This design was run with a modified .lib file in place of the original IHP SG13G2 PDK's. Gate delays, capacitances and power were changed (see the excerpt below), so these are not the results of the original IHP SG13G2. The PDK's .lef, .gds and wire RC files are unchanged.

**src/rtl/bin_conv3x3_engine_pkg.sv**
```systemverilog
// bin_conv3x3_engine_pkg: shared defaults, config address map and output saturation helper
package bin_conv3x3_engine_pkg;
   localparam int IMG_W_DEF = 34;
   localparam int IMG_H_DEF = 34;
   localparam int WT_W_DEF = 8;
   localparam int OUT_W_DEF = 12;
   localparam int N_TAP = 9;
   localparam logic [3:0] CFG_BIAS = 4'd9;
   function automatic logic signed [31:0] sat(input logic signed [31:0] v, input int w);
      logic signed [31:0] hi;
      logic signed [31:0] lo;
      hi = (32'sd1 <<< (w - 1)) - 32'sd1;
      lo = -hi - 32'sd1;
      return v > hi ? hi : v < lo ? lo : v;
   endfunction
endpackage

```
**src/rtl/bin_conv3x3_engine_if.sv**
```systemverilog
// bin_conv3x3_engine_if: config, pixel stream and result signals of the convolution engine
interface bin_conv3x3_engine_if import bin_conv3x3_engine_pkg::*; #(
   parameter int WT_W = WT_W_DEF,
   parameter int OUT_W = OUT_W_DEF
);
   logic cfg_we;
   logic [3:0] cfg_addr;
   logic signed [WT_W-1:0] cfg_data;
   logic relu_en;
   logic din_valid;
   logic sof;
   logic din;
   logic dout_valid;
   logic signed [OUT_W-1:0] dout;
   logic frame_done;
   modport master(
      output cfg_we, cfg_addr, cfg_data, relu_en, din_valid, sof, din,
      input dout_valid, dout, frame_done
   );
   modport slave(
      input cfg_we, cfg_addr, cfg_data, relu_en, din_valid, sof, din,
      output dout_valid, dout, frame_done
   );
endinterface

```
**src/rtl/bin_conv3x3_engine_mac.sv**
```systemverilog
// bin_conv_mac: stage 2 -- masked weight sum plus bias, optional ReLU, saturation, output register
module bin_conv_mac import bin_conv3x3_engine_pkg::*; #(
   parameter int WT_W = WT_W_DEF,
   parameter int OUT_W = OUT_W_DEF
) (
   input logic clk,
   input logic rst,
   input logic i_v,
   input logic i_last,
   input logic i_relu,
   input logic [N_TAP-1:0] i_win,
   input logic [N_TAP:0][WT_W-1:0] i_coef,
   output logic o_valid,
   output logic signed [OUT_W-1:0] o_dout,
   output logic o_done
);
   localparam int SW = WT_W + 4;
   logic signed [SW-1:0] w_sum;
   logic signed [SW-1:0] w_rel;
   logic signed [OUT_W-1:0] w_sat;
   always_comb begin
      w_sum = SW'($signed(i_coef[CFG_BIAS]));
      for (int k = 0; k < N_TAP; k++) w_sum = w_sum + (i_win[k] ? SW'($signed(i_coef[k])) : '0);
   end
   assign w_rel = i_relu && w_sum < 0 ? '0 : w_sum;
   assign w_sat = OUT_W'(sat(32'(w_rel), OUT_W));
   always_ff @(posedge clk) begin
      if (rst) begin
         o_valid <= 1'b0;
         o_done <= 1'b0;
         o_dout <= '0;
      end else begin
         o_valid <= i_v;
         o_done <= i_v && i_last;
         o_dout <= i_v ? w_sat : '0;
      end
   end
endmodule

```
**src/rtl/bin_conv3x3_engine.sv**
```systemverilog
// bin_conv3x3_engine: streaming 3x3 convolution of a binary raster image with programmable weights
module bin_conv3x3_engine import bin_conv3x3_engine_pkg::*; #(
   parameter int IMG_W = IMG_W_DEF,
   parameter int IMG_H = IMG_H_DEF,
   parameter int WT_W = WT_W_DEF,
   parameter int OUT_W = OUT_W_DEF
) (
   input logic clk,
   input logic rst,
   bin_conv3x3_engine_if.slave bus
);
   localparam int LB_W = 2 * IMG_W + 3;
   localparam int RW = $clog2(IMG_H);
   localparam int CW = $clog2(IMG_W);
   localparam logic [RW-1:0] ROW_L = RW'(IMG_H - 1);
   localparam logic [CW-1:0] COL_L = CW'(IMG_W - 1);
   logic [RW-1:0] r_row;
   logic [CW-1:0] r_col;
   logic [RW-1:0] w_row;
   logic [CW-1:0] w_col;
   logic [LB_W-1:0] r_lb;
   logic r_v1;
   logic r_last1;
   logic [N_TAP:0][WT_W-1:0] r_coef;
   logic [N_TAP-1:0] w_win;
   assign w_row = bus.sof ? '0 : r_row;
   assign w_col = bus.sof ? '0 : r_col;
   // The shift register already holds the newest pixel at bit 0, so it doubles as the stage-1 window
   assign w_win = {r_lb[2*IMG_W+2], r_lb[2*IMG_W+1], r_lb[2*IMG_W],
                   r_lb[IMG_W+2], r_lb[IMG_W+1], r_lb[IMG_W],
                   r_lb[2], r_lb[1], r_lb[0]};
   always_ff @(posedge clk) begin
      if (rst) begin
         r_row <= '0;
         r_col <= '0;
         r_lb <= '0;
         r_v1 <= 1'b0;
         r_last1 <= 1'b0;
         r_coef <= '0;
      end else begin
         if (bus.cfg_we && bus.cfg_addr <= CFG_BIAS) r_coef[bus.cfg_addr] <= bus.cfg_data;
         r_v1 <= bus.din_valid && w_row >= RW'(2) && w_col >= CW'(2);
         r_last1 <= bus.din_valid && w_row == ROW_L && w_col == COL_L;
         if (bus.din_valid) begin
            r_lb <= {r_lb[LB_W-2:0], bus.din};
            r_col <= w_col == COL_L ? '0 : w_col + CW'(1);
            r_row <= w_col != COL_L ? w_row : w_row == ROW_L ? '0 : w_row + RW'(1);
         end
      end
   end
   bin_conv_mac #(.WT_W(WT_W), .OUT_W(OUT_W)) u_mac (
      .clk(clk),
      .rst(rst),
      .i_v(r_v1),
      .i_last(r_last1),
      .i_relu(bus.relu_en),
      .i_win(w_win),
      .i_coef(r_coef),
      .o_valid(bus.dout_valid),
      .o_dout(bus.dout),
      .o_done(bus.frame_done)
   );
endmodule

```
**src/flat_wrapper.sv**
```systemverilog
// flat-port wrapper written by rule: the top's interface ports become plain ports
module bin_conv3x3_engine_flat import bin_conv3x3_engine_pkg::*;
#(
   parameter int IMG_W = IMG_W_DEF,
   parameter int IMG_H = IMG_H_DEF,
   parameter int WT_W = WT_W_DEF,
   parameter int OUT_W = OUT_W_DEF
)
  (clk, rst, bus_cfg_we, bus_cfg_addr, bus_cfg_data, bus_relu_en, bus_din_valid, bus_sof, bus_din, bus_dout_valid, bus_dout, bus_frame_done);
  bin_conv3x3_engine_if #(.WT_W(WT_W), .OUT_W(OUT_W)) bus_i ();
  input logic clk;
  input logic rst;
  input wire logic [$bits(bus_i.cfg_we)-1:0] bus_cfg_we;
  input wire logic [$bits(bus_i.cfg_addr)-1:0] bus_cfg_addr;
  input wire logic [$bits(bus_i.cfg_data)-1:0] bus_cfg_data;
  input wire logic [$bits(bus_i.relu_en)-1:0] bus_relu_en;
  input wire logic [$bits(bus_i.din_valid)-1:0] bus_din_valid;
  input wire logic [$bits(bus_i.sof)-1:0] bus_sof;
  input wire logic [$bits(bus_i.din)-1:0] bus_din;
  output wire logic [$bits(bus_i.dout_valid)-1:0] bus_dout_valid;
  output wire logic [$bits(bus_i.dout)-1:0] bus_dout;
  output wire logic [$bits(bus_i.frame_done)-1:0] bus_frame_done;
  assign bus_i.cfg_we = bus_cfg_we;
  assign bus_i.cfg_addr = bus_cfg_addr;
  assign bus_i.cfg_data = bus_cfg_data;
  assign bus_i.relu_en = bus_relu_en;
  assign bus_i.din_valid = bus_din_valid;
  assign bus_i.sof = bus_sof;
  assign bus_i.din = bus_din;
  assign bus_dout_valid = bus_i.dout_valid;
  assign bus_dout = bus_i.dout;
  assign bus_frame_done = bus_i.frame_done;
  bin_conv3x3_engine #(.IMG_W(IMG_W), .IMG_H(IMG_H), .WT_W(WT_W), .OUT_W(OUT_W)) u_core (.clk(clk), .rst(rst), .bus(bus_i));
endmodule
```
**config.mk**
```make
export PLATFORM = ihp-sg13g2
export DESIGN_NAME = bin_conv3x3_engine_flat
export DESIGN_NICKNAME = d
export VERILOG_FILES = /design/src/rtl/bin_conv3x3_engine_pkg.sv /design/src/rtl/bin_conv3x3_engine_if.sv /design/src/rtl/bin_conv3x3_engine_mac.sv /design/src/rtl/bin_conv3x3_engine.sv /design/src/flat_wrapper.sv
export SDC_FILE = /design/constraint.sdc
export NUM_CORES = 1
export LEC_CHECK = 0
export BUFFER_PORTS_ARGS = -buffer_cell sg13g2_buf_2
export CORE_MARGIN = 25
export CORE_UTILIZATION = 44
export CTS_CLUSTER_DIAMETER = 30
export CTS_CLUSTER_SIZE = 7
export DETAILED_ROUTE_END_ITERATION = 8
export LIB_FILES = /design/modified/sg13g2_stdcell_typ_1p20V_25C.lib
export PLACE_DENSITY = 0.7
export SKIP_CTS_REPAIR_TIMING = 1
export SYNTH_ARGS = -nofsm -noshare
export SYNTH_HDL_FRONTEND = slang
export SYNTH_HIERARCHICAL = 1
export SYNTH_SLANG_ARGS = --single-unit
```
**constraint.sdc**
```tcl
create_clock -name clk -period 7.6 [get_ports clk]
set_clock_uncertainty 0.2 [all_clocks]
set_input_delay 0.38 -clock clk [delete_from_list [all_inputs] [get_ports clk]]
set_output_delay 0.38 -clock clk [all_outputs]
set_load 0.03 [all_outputs]
```
**ihp-sg13g2_excerpts/config.mk**
```make
# From ihp-sg13g2/config.mk (excerpt)
# The design's config.mk overrides what is set with ?=.
export DONT_USE_CELLS += \
sg13g2_lgcp_1 \
sg13g2_sighold \
sg13g2_slgcp_1 \
sg13g2_dfrbp_2
export MIN_ROUTING_LAYER    ?= Metal2
export MAX_ROUTING_LAYER    ?= Metal5
```
**ihp-sg13g2_excerpts/tech.lef**
```lef
# From ihp-sg13g2/lef/sg13g2_tech.lef (excerpt)
LAYER Metal2
  TYPE ROUTING ;
  DIRECTION VERTICAL ;
  PITCH 0.48 ;
  WIDTH 0.20 ;
END Metal2
LAYER Metal3
  TYPE ROUTING ;
  DIRECTION HORIZONTAL ;
  PITCH 0.42 ;
  WIDTH 0.20 ;
END Metal3
LAYER Metal4
  TYPE ROUTING ;
  DIRECTION VERTICAL ;
  PITCH 0.48 ;
  WIDTH 0.20 ;
END Metal4
LAYER Metal5
  TYPE ROUTING ;
  DIRECTION HORIZONTAL ;
  PITCH 0.42 ;
  WIDTH 0.20 ;
END Metal5
# From ihp-sg13g2/lef/sg13g2_stdcell.lef (excerpt)
SITE CoreSite
  CLASS CORE ;
  SIZE 0.48 BY 3.78 ;
END CoreSite
```
**ihp-sg13g2_excerpts/setRC.tcl**
```tcl
# From ihp-sg13g2/setRC.tcl (excerpt)
# Resistance in kohm and capacitance in pF, per um of wire. Final timing uses extracted values instead.
set_layer_rc -layer Metal2 -resistance 2.53519E-03 -capacitance 1.69121E-04
set_layer_rc -layer Metal3 -resistance 1.54329E-03 -capacitance 1.82832E-04
set_layer_rc -layer Metal4 -resistance 6.31424E-04 -capacitance 1.66454E-04
set_layer_rc -layer Metal5 -resistance 6.84051E-04 -capacitance 8.57431E-05
set_wire_rc -signal -resistance 2.07259E-03 -capacitance 1.73072E-04
set_wire_rc -clock -resistance 2.48603E-03 -capacitance 1.44812E-04
```
**ihp-sg13g2_excerpts/modified/cells.lib**
```liberty
/* modified .lib (not the original values) */
/* Excerpt of the modified library that the flow read. Cells: for some kinds of gate, the type with
   the most total area after synthesis. Some cells of the worst setup path after layout are
   included. Delay tables are given for some arcs of that path, cut to the rows and columns near its
   slews and loads. Where several tables fit an arc's edges, the slowest sets its delay; tables that
   set no delay on this path are left out. Further tables are examples, with their first few index
   points only. Other cells, attributes and tables are omitted. */
/* /design/modified/sg13g2_stdcell_typ_1p20V_25C.lib (modified) */
library (sg13g2_stdcell_typ_1p20V_25C) {
  delay_model : table_lookup;
  capacitive_load_unit (1,pf);
  leakage_power_unit : "1pW";
  time_unit : "1ns";
  voltage_unit : "1V";
  input_threshold_pct_fall : 50;
  input_threshold_pct_rise : 50;
  nom_voltage : 1.2;
  output_threshold_pct_fall : 50;
  output_threshold_pct_rise : 50;
  slew_lower_threshold_pct_fall : 20;
  slew_lower_threshold_pct_rise : 20;
  slew_upper_threshold_pct_fall : 80;
  slew_upper_threshold_pct_rise : 80;
  power_lut_template (POWER_7x7ds1) {
    variable_1 : input_transition_time;
    variable_2 : total_output_net_capacitance;
  }
  lu_table_template (TIMING_DELAY_7x7ds1) {
    variable_1 : input_net_transition;
    variable_2 : total_output_net_capacitance;
  }
  power_lut_template (passive_POWER_7x1ds1) {
    variable_1 : input_transition_time;
  }
  cell (sg13g2_a21oi_1) {
    area : 9.072;
    cell_leakage_power : 165.992;
    pin (Y) {
      direction : "output";
      function : "!((A1*A2)+B1)";
      internal_power () {
        related_pin : "B1";
        rise_power (POWER_7x7ds1) {
          index_1 ("0.0186, 0.0966");
          index_2 ("0.001, 0.0234");
          values ( \
            "0.0020284, 0.00243311", \
            "0.00197463, 0.00220801" \
          );
        }
      }
    }
    pin (A1) {
      direction : "input";
      capacitance : 0.00349615;
    }
    pin (A2) {
      direction : "input";
      capacitance : 0.00353741;
    }
    pin (B1) {
      direction : "input";
      capacitance : 0.00333882;
    }
  }
  cell (sg13g2_a221oi_1) {
    area : 14.5152;
    pin (Y) {
      direction : "output";
      function : "!((A1*A2)+(B1*B2)+C1)";
      timing () {
        related_pin : "A1";
        timing_sense : negative_unate;
        timing_type : combinational;
        when : "(A2 * B1 * !B2 * !C1)";
        cell_rise (TIMING_DELAY_7x7ds1) {
          index_1 ("0.0966, 0.174");
          index_2 ("0.001, 0.0234");
          values ( \
            "0.109461, 0.273618", \
            "0.125397, 0.29221" \
          );
        }
      }
    }
    pin (A1) {
      direction : "input";
      capacitance : 0.0034412;
    }
    pin (A2) {
      direction : "input";
      capacitance : 0.00348287;
    }
    pin (B1) {
      direction : "input";
      capacitance : 0.00339245;
    }
    pin (B2) {
      direction : "input";
      capacitance : 0.00350388;
    }
    pin (C1) {
      direction : "input";
      capacitance : 0.00331284;
    }
  }
  cell (sg13g2_and2_1) {
    area : 9.072;
    cell_leakage_power : 211.919;
    pin (X) {
      direction : "output";
      function : "(A*B)";
      timing () {
        related_pin : "A";
        timing_sense : positive_unate;
        timing_type : combinational;
        cell_rise (TIMING_DELAY_7x7ds1) {
          index_1 ("0.0186, 0.0966");
          index_2 ("0.001, 0.0234");
          values ( \
            "0.0437563, 0.0891541", \
            "0.0650016, 0.111042" \
          );
        }
      }
    }
    pin (A) {
      direction : "input";
      capacitance : 0.00279682;
    }
    pin (B) {
      direction : "input";
      capacitance : 0.00278973;
    }
  }
  cell (sg13g2_buf_1) {
    area : 7.2576;
    cell_leakage_power : 241.594;
    pin (X) {
      direction : "output";
      function : "A";
      timing () {
        related_pin : "A";
        timing_sense : positive_unate;
        timing_type : combinational;
        cell_fall (TIMING_DELAY_7x7ds1) {
          index_1 ("0.0186, 0.0966, 0.174");
          index_2 ("0.039, 0.0648, 0.108");
          values ( \
            "0.137063, 0.192161, 0.2843", \
            "0.170002, 0.225144, 0.317294", \
            "0.190581, 0.24587, 0.337983" \
          );
        }
      }
    }
    pin (A) {
      direction : "input";
      capacitance : 0.00205968;
    }
  }
  cell (sg13g2_dfrbpq_1) {
    area : 48.9888;
    cell_leakage_power : 903.613;
    pin (Q) {
      direction : "output";
      function : "IQ";
      timing () {
        related_pin : "CLK";
        timing_sense : non_unate;
        timing_type : rising_edge;
        cell_rise (TIMING_DELAY_7x7ds1) {
          index_1 ("0.0186, 0.0966, 0.174");
          index_2 ("0.0234, 0.039");
          values ( \
            "0.225987, 0.270169", \
            "0.264896, 0.309197", \
            "0.290955, 0.335244" \
          );
        }
      }
    }
    pin (CLK) {
      direction : "input";
      capacitance : 0.00290816;
      internal_power () {
        rise_power (passive_POWER_7x1ds1) {
          index_1 ("0.0186, 0.0966");
          values ( \
            "0.0110468, 0.0106605" \
          );
        }
      }
    }
    pin (D) {
      direction : "input";
      capacitance : 0.0014906;
    }
    pin (RESET_B) {
      direction : "input";
      capacitance : 0.00534099;
    }
    ff (IQ,IQN) {
      clear : "RESET_B'";
      clocked_on : "CLK";
      next_state : "D";
    }
  }
  cell (sg13g2_inv_1) {
    area : 5.4432;
    cell_leakage_power : 94.5048;
    pin (Y) {
      direction : "output";
      function : "!(A)";
      timing () {
        related_pin : "A";
        timing_sense : negative_unate;
        timing_type : combinational;
        cell_rise (TIMING_DELAY_7x7ds1) {
          index_1 ("0.0186, 0.0966, 0.174");
          index_2 ("0.001, 0.0234, 0.039");
          values ( \
            "0.0215929, 0.0891417, 0.134544", \
            "0.0418251, 0.133748, 0.180959", \
            "0.0519323, 0.169082, 0.221799" \
          );
        }
      }
    }
    pin (A) {
      direction : "input";
      capacitance : 0.00324022;
    }
  }
  cell (sg13g2_mux2_1) {
    area : 18.144;
    cell_leakage_power : 633.091;
    pin (X) {
      direction : "output";
      function : "(!S*A0)+(S*A1)";
      timing () {
        related_pin : "A0";
        timing_sense : positive_unate;
        timing_type : combinational;
        cell_rise (TIMING_DELAY_7x7ds1) {
          index_1 ("0.0186, 0.0966, 0.174");
          index_2 ("0.001, 0.0234");
          values ( \
            "0.074652, 0.141382", \
            "0.108209, 0.175254", \
            "0.131045, 0.198933" \
          );
        }
      }
    }
    pin (A0) {
      direction : "input";
      capacitance : 0.00278055;
    }
    pin (A1) {
      direction : "input";
      capacitance : 0.00288461;
    }
    pin (S) {
      direction : "input";
      capacitance : 0.00505031;
    }
  }
  cell (sg13g2_nand2_1) {
    area : 7.2576;
    cell_leakage_power : 138.118;
    pin (Y) {
      direction : "output";
      function : "!(A*B)";
      internal_power () {
        related_pin : "B";
        rise_power (POWER_7x7ds1) {
          index_1 ("0.0186, 0.0966, 0.174");
          index_2 ("0.001, 0.0234, 0.039");
          values ( \
            "0.0010358, 0.00111414, 0.00110104", \
            "0.000954796, 0.00104186, 0.00104462", \
            "0.00101657, 0.00100911, 0.00102882" \
          );
        }
      }
    }
    pin (A) {
      direction : "input";
      capacitance : 0.00357855;
    }
    pin (B) {
      direction : "input";
      capacitance : 0.00369287;
    }
  }
  cell (sg13g2_nand2_2) {
    area : 10.8864;
    pin (Y) {
      direction : "output";
      function : "!(A*B)";
      timing () {
        related_pin : "A";
        timing_sense : negative_unate;
        timing_type : combinational;
        cell_fall (TIMING_DELAY_7x7ds1) {
          index_1 ("0.0186, 0.0966, 0.174");
          index_2 ("0.001, 0.0468");
          values ( \
            "0.0310901, 0.143905", \
            "0.0545039, 0.190271", \
            "0.0677145, 0.230544" \
          );
        }
      }
    }
    pin (A) {
      direction : "input";
      capacitance : 0.00693361;
    }
    pin (B) {
      direction : "input";
      capacitance : 0.00708428;
    }
  }
  cell (sg13g2_nor2_1) {
    area : 7.2576;
    cell_leakage_power : 126.044;
    pin (Y) {
      direction : "output";
      function : "!(A+B)";
      timing () {
        related_pin : "A";
        timing_sense : negative_unate;
        timing_type : combinational;
        cell_rise (TIMING_DELAY_7x7ds1) {
          index_1 ("0.0186, 0.0966, 0.174");
          index_2 ("0.001, 0.0234, 0.039");
          values ( \
            "0.0302025, 0.1245, 0.189141", \
            "0.0472396, 0.146909, 0.211767", \
            "0.056497, 0.166461, 0.232147" \
          );
        }
      }
    }
    pin (A) {
      direction : "input";
      capacitance : 0.00352719;
    }
    pin (B) {
      direction : "input";
      capacitance : 0.00338611;
    }
  }
  cell (sg13g2_o21ai_1) {
    area : 9.072;
    cell_leakage_power : 296.338;
    pin (Y) {
      direction : "output";
      function : "!((A1+A2)*B1)";
      timing () {
        related_pin : "A1";
        timing_sense : negative_unate;
        timing_type : combinational;
        cell_fall (TIMING_DELAY_7x7ds1) {
          index_1 ("0.0966, 0.174, 0.3294");
          index_2 ("0.001, 0.0234");
          values ( \
            "0.0483201, 0.116526", \
            "0.0593248, 0.136157", \
            "0.0735702, 0.168002" \
          );
        }
      }
    }
    pin (A1) {
      direction : "input";
      capacitance : 0.00343898;
    }
    pin (A2) {
      direction : "input";
      capacitance : 0.00340741;
    }
    pin (B1) {
      direction : "input";
      capacitance : 0.00327382;
    }
  }
  cell (sg13g2_or3_1) {
    area : 12.7008;
    cell_leakage_power : 223.119;
    pin (X) {
      direction : "output";
      function : "(A+B+C)";
    }
    pin (A) {
      direction : "input";
      capacitance : 0.00365786;
    }
    pin (B) {
      direction : "input";
      capacitance : 0.00356396;
    }
    pin (C) {
      direction : "input";
      capacitance : 0.00338834;
    }
  }
  cell (sg13g2_or4_2) {
    area : 16.3296;
    pin (X) {
      direction : "output";
      function : "(A+B+C+D)";
      timing () {
        related_pin : "C";
        timing_sense : positive_unate;
        timing_type : combinational;
        cell_rise (TIMING_DELAY_7x7ds1) {
          index_1 ("0.174, 0.3294, 0.6408");
          index_2 ("0.001, 0.0468, 0.078");
          values ( \
            "0.138415, 0.210648, 0.25213", \
            "0.17987, 0.257055, 0.298115", \
            "0.239145, 0.324375, 0.365655" \
          );
        }
      }
    }
    pin (A) {
      direction : "input";
      capacitance : 0.00362077;
    }
    pin (B) {
      direction : "input";
      capacitance : 0.00351813;
    }
    pin (C) {
      direction : "input";
      capacitance : 0.00347353;
    }
    pin (D) {
      direction : "input";
      capacitance : 0.00335306;
    }
  }
  cell (sg13g2_tiehi) {
    area : 7.2576;
    cell_leakage_power : 149.23;
    pin (L_HI) {
      direction : "output";
      function : "1";
    }
  }
  cell (sg13g2_xnor2_1) {
    area : 14.5152;
    cell_leakage_power : 268.778;
    pin (Y) {
      direction : "output";
      function : "!(A^B)";
    }
    pin (A) {
      direction : "input";
      capacitance : 0.00567801;
    }
    pin (B) {
      direction : "input";
      capacitance : 0.00513919;
    }
  }
  cell (sg13g2_xor2_1) {
    area : 14.5152;
    pin (X) {
      direction : "output";
      function : "(A^B)";
      timing () {
        related_pin : "A";
        timing_sense : positive_unate;
        timing_type : combinational;
        when : "!B";
        cell_rise (TIMING_DELAY_7x7ds1) {
          index_1 ("0.174, 0.3294");
          index_2 ("0.0234, 0.039");
          values ( \
            "0.314006, 0.420793", \
            "0.356479, 0.462991" \
          );
        }
      }
    }
    pin (A) {
      direction : "input";
      capacitance : 0.00580272;
    }
    pin (B) {
      direction : "input";
      capacitance : 0.00518697;
    }
  }
}
```
(results with the modified .lib)
# Use of the excerpt's cells after synthesis
# cell count area_um2
set synth_cell_usage {}
lappend synth_cell_usage {dfrbpq_1 179 8769.0}
lappend synth_cell_usage {nand2_1 366 2656.3}
lappend synth_cell_usage {a21oi_1 206 1868.8}
lappend synth_cell_usage {xnor2_1 94 1364.4}
lappend synth_cell_usage {o21ai_1 98 889.1}
lappend synth_cell_usage {buf_1 67 486.3}
lappend synth_cell_usage {nor2_1 60 435.5}
lappend synth_cell_usage {xor2_1 30 435.5}
lappend synth_cell_usage {a221oi_1 18 261.3}
lappend synth_cell_usage {and2_1 27 244.9}
lappend synth_cell_usage {mux2_1 12 217.7}
lappend synth_cell_usage {or3_1 12 152.4}
lappend synth_cell_usage {inv_1 13 70.8}
lappend synth_cell_usage {or4_2 2 32.7}
lappend synth_cell_usage {nand2_2 2 21.8}
lappend synth_cell_usage {tiehi 2 14.5}
lappend synth_cell_usage {{types not in the excerpt (23)} 317 3584.5}
lappend synth_cell_usage {total 1505 21505.4}

# Worst setup path after layout, arc by arc
# Loads are pin plus wire capacitance. Wire resistance can move a delay away from a plain table lookup.
dict set report layout_launch {
  path_kind {register -> register}
  launch_clk_at_ns 0.3467
}
# cell pins edge_in_out wire_delay_in_ns input_slew_ns fanout load_pF arc_delay_ns
set layout_path_arcs {}
lappend layout_path_arcs {dfrbpq_1 {CLK to Q} {rise to rise} 0.0000 0.0278 6 0.0301 0.2493}
lappend layout_path_arcs {buf_1 {A to X} {rise to rise} 0.0005 0.1303 5 0.0324 0.1761}
lappend layout_path_arcs {nand2_2 {A to Y} {rise to fall} 0.0008 0.1326 1 0.0062 0.0774}
lappend layout_path_arcs {xor2_1 {B to X} {fall to fall} 0.0001 0.0553 1 0.0070 0.1324}
lappend layout_path_arcs {xnor2_1 {B to Y} {fall to rise} 0.0001 0.0757 3 0.0245 0.2507}
lappend layout_path_arcs {xor2_1 {A to X} {rise to rise} 0.0006 0.2653 4 0.0260 0.3567}
lappend layout_path_arcs {xnor2_1 {B to Y} {rise to rise} 0.0002 0.2956 4 0.0187 0.3046}
lappend layout_path_arcs {nand3_1 {A to Y} {rise to fall} 0.0002 0.2598 4 0.0202 0.2892}
lappend layout_path_arcs {nand4_1 {B to Y} {fall to rise} 0.0004 0.2515 1 0.0050 0.1192}
lappend layout_path_arcs {nand4_1 {C to Y} {rise to fall} 0.0000 0.0908 3 0.0186 0.2753}
lappend layout_path_arcs {a221oi_1 {B1 to Y} {fall to rise} 0.0003 0.2611 3 0.0155 0.2444}
lappend layout_path_arcs {or4_2 {C to X} {rise to rise} 0.0001 0.2079 2 0.0090 0.1603}
lappend layout_path_arcs {nand3b_1 {B to Y} {rise to fall} 0.0001 0.0373 3 0.0144 0.1625}
lappend layout_path_arcs {a221oi_1 {A1 to Y} {fall to rise} 0.0002 0.1592 4 0.0196 0.2604}
lappend layout_path_arcs {o21ai_1 {A1 to Y} {rise to fall} 0.0005 0.2475 4 0.0190 0.1346}
lappend layout_path_arcs {a21o_1 {A1 to X} {fall to fall} 0.0002 0.1009 3 0.0122 0.1258}
lappend layout_path_arcs {buf_1 {A to X} {fall to fall} 0.0001 0.0433 8 0.0502 0.1705}
lappend layout_path_arcs {a21oi_2 {B1 to Y} {fall to rise} 0.0007 0.1534 1 0.0023 0.0662}
dict set report layout_path_end {
  t_arrival_ns 3.9072
  required_time_ns 7.6226
  setup_slack_ns 3.7153
}

(results with the modified .lib)
==> results.rst <==
.. list-table::
   :header-rows: 1

   * - Metric
     - Value
   * - Critical-path top delay cell
     - sg13g2_xor2_1
   * - Area leader, netlist
     - sg13g2_dfrbpq_1
   * - TritonCTS clock tree
     - built
   * - Seq/Total Area, Yosys
     - 0.408
   * - Synth Warn #
     - 5
   * - Post-synth top area share
     - 0.408
   * - Final non-filler cell area
     - 24300 um2
   * - Time the final worst path needs with I/O delays and setup
     - 3.88 ns
   * - Global routing usage summed across all routing layers
     - 0.0715
   * - Gpl congestion
     - 0.484
   * - Syn Inst Count
     - 1505
   * - Placement-stage cell area
     - 22700 um2
   * - CTS clock-pin slew for the worst setup and hold paths
     - 0.03 ns
   * - # DRC
     - 0
   * - Routed len/inst
     - 22.4 um
   * - Number of global-route vias before repair
     - 10361
   * - Pins over their fanout limit
     - 1
   * - Required time reported for the critical path endpoint
     - 7.62 ns
   * - Critical path, cell by cell
     - buf_1, nand2_2, xor2_1, xnor2_1, xor2_1, xnor2_1, nand3_1, nand4_1, nand4_1, a221oi_1, or4_2, nand3b_1, a221oi_1, o21ai_1, a21o_1, buf_1, a21oi_2
   * - Pin slew with the least headroom to its limit
     - 0.539 ns
   * - Antenna diode count
     - 0
   * - Buffering stage count on the worst path with inverters included
     - 2
   * - Crit-path max cell delay
     - 0.36 ns
   * - Number of primary I/O pins
     - 33
   * - Critical-path maximum fanout
     - 8
   * - Overall overflow remaining after global route
     - 0
   * - Iteration count of the initial detailed-routing pass
     - 5
   * - Inserted tap cell count
     - 0
   * - Post-Place Cells
     - 1704
   * - Synthesized area divided by synthesized cell count
     - 14.3 um2
   * - Fin crit share
     - 0.511
   * - Metal3 wire length
     - 17000 um
   * - LEAKAGE
     - 3900 nW
   * - Highest attainable clock frequency
     - 257 MHz
   * - Maximum number of pins on one net before global-route repair
     - 17
   * - Fin nets
     - 1777
   * - Run status
     - finished, violations left
   * - Global-route wire length before repair
     - 63800 um
   * - Average via count per standard cell
     - 6.01
   * - Final setup violation count
     - 0
   * - Placeable core region
     - 48300 um2
   * - WL Metal2
     - 21100 um
   * - Clock Latency Late Sink
     - 0.34 ns
   * - Most common cell in the synthesized netlist
     - sg13g2_nand2_1
   * - Initial drt markers
     - 673
   * - Maximum clock path buffer count
     - 3
   * - Count of cell types in the netlist
     - 39
   * - Flip-flop and latch count after synthesis
     - 179
   * - Master cell of the clock root buffer
     - sg13g2_buf_8
   * - Kind of path behind the tightest hold check
     - in -> reg
   * - Unrepaired setup endpoints after global routing
     - no
   * - Normalized max-slew margin
     - 0.785
   * - Count of port buffers added during placement
     - 32
   * - Classification of the worst setup path
     - reg -> reg
   * - Final Hold Vio Count
     - 0
   * - Die Height
     - 271 um
   * - Vias after detailed routing
     - 10637
   * - Routed Wire Length
     - 39600 um
   * - CTS HTree Levels
     - 5
   * - Setup crit start kind
     - flip-flop
   * - Clock Sink Count
     - 179
   * - Post-Synthesis Cell Area
     - 21500 um2
   * - MaxCap Viol Count
     - 0
   * - Number of standard cells in the final layout excluding fillers
     - 1769
   * - Estimated wirelength of the detail-placed design
     - 30700 um
   * - Remaining number of nets flagged by the antenna check after routing
     - 0
   * - DIE AREA
     - 73500 um2
   * - Inserted Clock Buffers
     - 49
   * - Peak VDD IR
     - 3260 uV
   * - Number of slew-limit violations in the final report
     - 0
   * - Setup tns final
     - 0 ns
   * - Proportion of layout cells with a drive suffix above 1
     - 0.0588
   * - List of most frequent post-synthesis cells
     - 366 x sg13g2_nand2_1, 206 x sg13g2_a21oi_1, 179 x sg13g2_dfrbpq_1
   * - Width of the die
     - 271 um
   * - Element type at the critical path end
     - flip-flop
   * - Number of antenna violations at the first check in global routing
     - 0
   * - Initial standard-cell utilization of the core
     - 0.445
   * - Metal4 routed WL
     - 1410 um
   * - Prevailing post-synth register cell
     - sg13g2_dfrbpq_1
   * - Kind of cell adding the most delay to the critical path
     - simple AND/OR/NAND/NOR gates
   * - Power per cell area
     - 82.7 nW/um2
   * - Area added between synthesis and finish
     - 13.0%
   * - Data arrival at the endpoint of the critical path
     - 3.91 ns
   * - Num rows
     - 58
   * - Failing checks
     - max-fanout violations
   * - Most area-consuming cells after synthesis
     - sg13g2_dfrbpq_1 41%, sg13g2_nand2_1 12%, sg13g2_a21oi_1 8.7%
   * - Highest routed metal layer
     - Metal5
final timing paths:
kind	slack, ns	cells after the start	endpoint	from
setup / recovery	3.72	17	u_core/u_mac/o_dout[7]	u_core/r_lb[34]
hold / removal	0.02	3	u_core/r_coef[14]	bus_cfg_data[6]
setup reg to reg	3.72	17	u_core/u_mac/o_dout[7]	u_core/r_lb[34]
hold reg to reg	0.04	1	u_core/u_mac/o_done	u_core/r_last1
flip-flops by register name (all words and copies together) (netlist names):
register / count
u_core/u_mac/o_valid: 1
u_core/r_coef: 80
u_core/r_v1: 1
u_core/r_last1: 1
u_core/r_lb: 71
u_core/r_col: 6
u_core/u_mac/o_dout: 12
u_core/r_row: 6
u_core/u_mac/o_done: 1
layer usage:
layer | vias to the layer above | GRT usage
Metal5 | - | 0
Metal1 | 5583 | -
Metal4 | 4 | 0.00182
Metal2 | 4827 | 0.178
Metal3 | 223 | 0.113
cell usage in the layout, fill, tap and decap left out, drive strengths merged, types with 13 or more instances in the layout:
cell / synthesis / final
inv: 13 / 26
and2: 27 / 27
xnor2: 94 / 94
a221oi: 18 / 18
a21o: 30 / 30
dfrbpq: 179 / 179
or2: 13 / 13
buf: 105 / 176
a22oi: 19 / 19
xor2: 30 / 30
a21oi: 207 / 207
mux2: 14 / 14
nor3: 22 / 22
o21ai: 98 / 98
nand2b: 66 / 66
or3: 13 / 13
tiehi: 2 / 179
nand2: 368 / 368
nand4: 28 / 28
nor2: 65 / 65
nand3: 40 / 40
final cells by class:
| cell class | instances | area, um2 |
|---|---|---|
| timing repair buffer | 130 | 1030 |
| clock inverter | 13 | 70.8 |
| tie | 179 | 1300 |
| inverter | 13 | 70.8 |
| multi-input combinational | 1206 | 11600 |
| clock buffer | 49 | 1500 |
| fill | 2826 | 24000 |
| sequential | 179 | 8770 |
worst min-delay path, stage by stage:
cell            delay [ns]
sg13g2_buf_2          0.07
sg13g2_nand2_1        0.04
sg13g2_a21oi_1        0.04
metrics by stage:
stage | utilization | worst slack, ns | power (mW) | hold slack [ns]
5_1_grt | 0.503 | 3.35 | 2.07 | 0.00146
3_3_place_gp | 0.469 | 3.91 | 1.36 | 0.0310
2_1_floorplan | - | 4.58 | 1.35 | 0.0275
4_1_cts | 0.502 | 3.73 | 2.02 | -0.0513
3_5_place_dp | 0.469 | 3.75 | 1.36 | 0.0357
6_report | 0.503 | 3.72 | 2.01 | 0.0244
cells by family after synthesis:
kind of cell    synth area share
compound gates             0.168
xor+xnor                  0.0837
buf+inv                   0.0542
flops                      0.408
mux                       0.0120
other cells             0.000675
simple gates               0.273
power breakdown:
part | total, mW | internal [mW] | switching, mW
clock | 0.656 | 0.347 | 0.305
sequential | 1.29 | 1.28 | 0.00435
combinational | 0.0654 | 0.0110 | 0.0541
total | 2.01 | 1.64 | 0.364
Power figures use the tool's default switching activity.
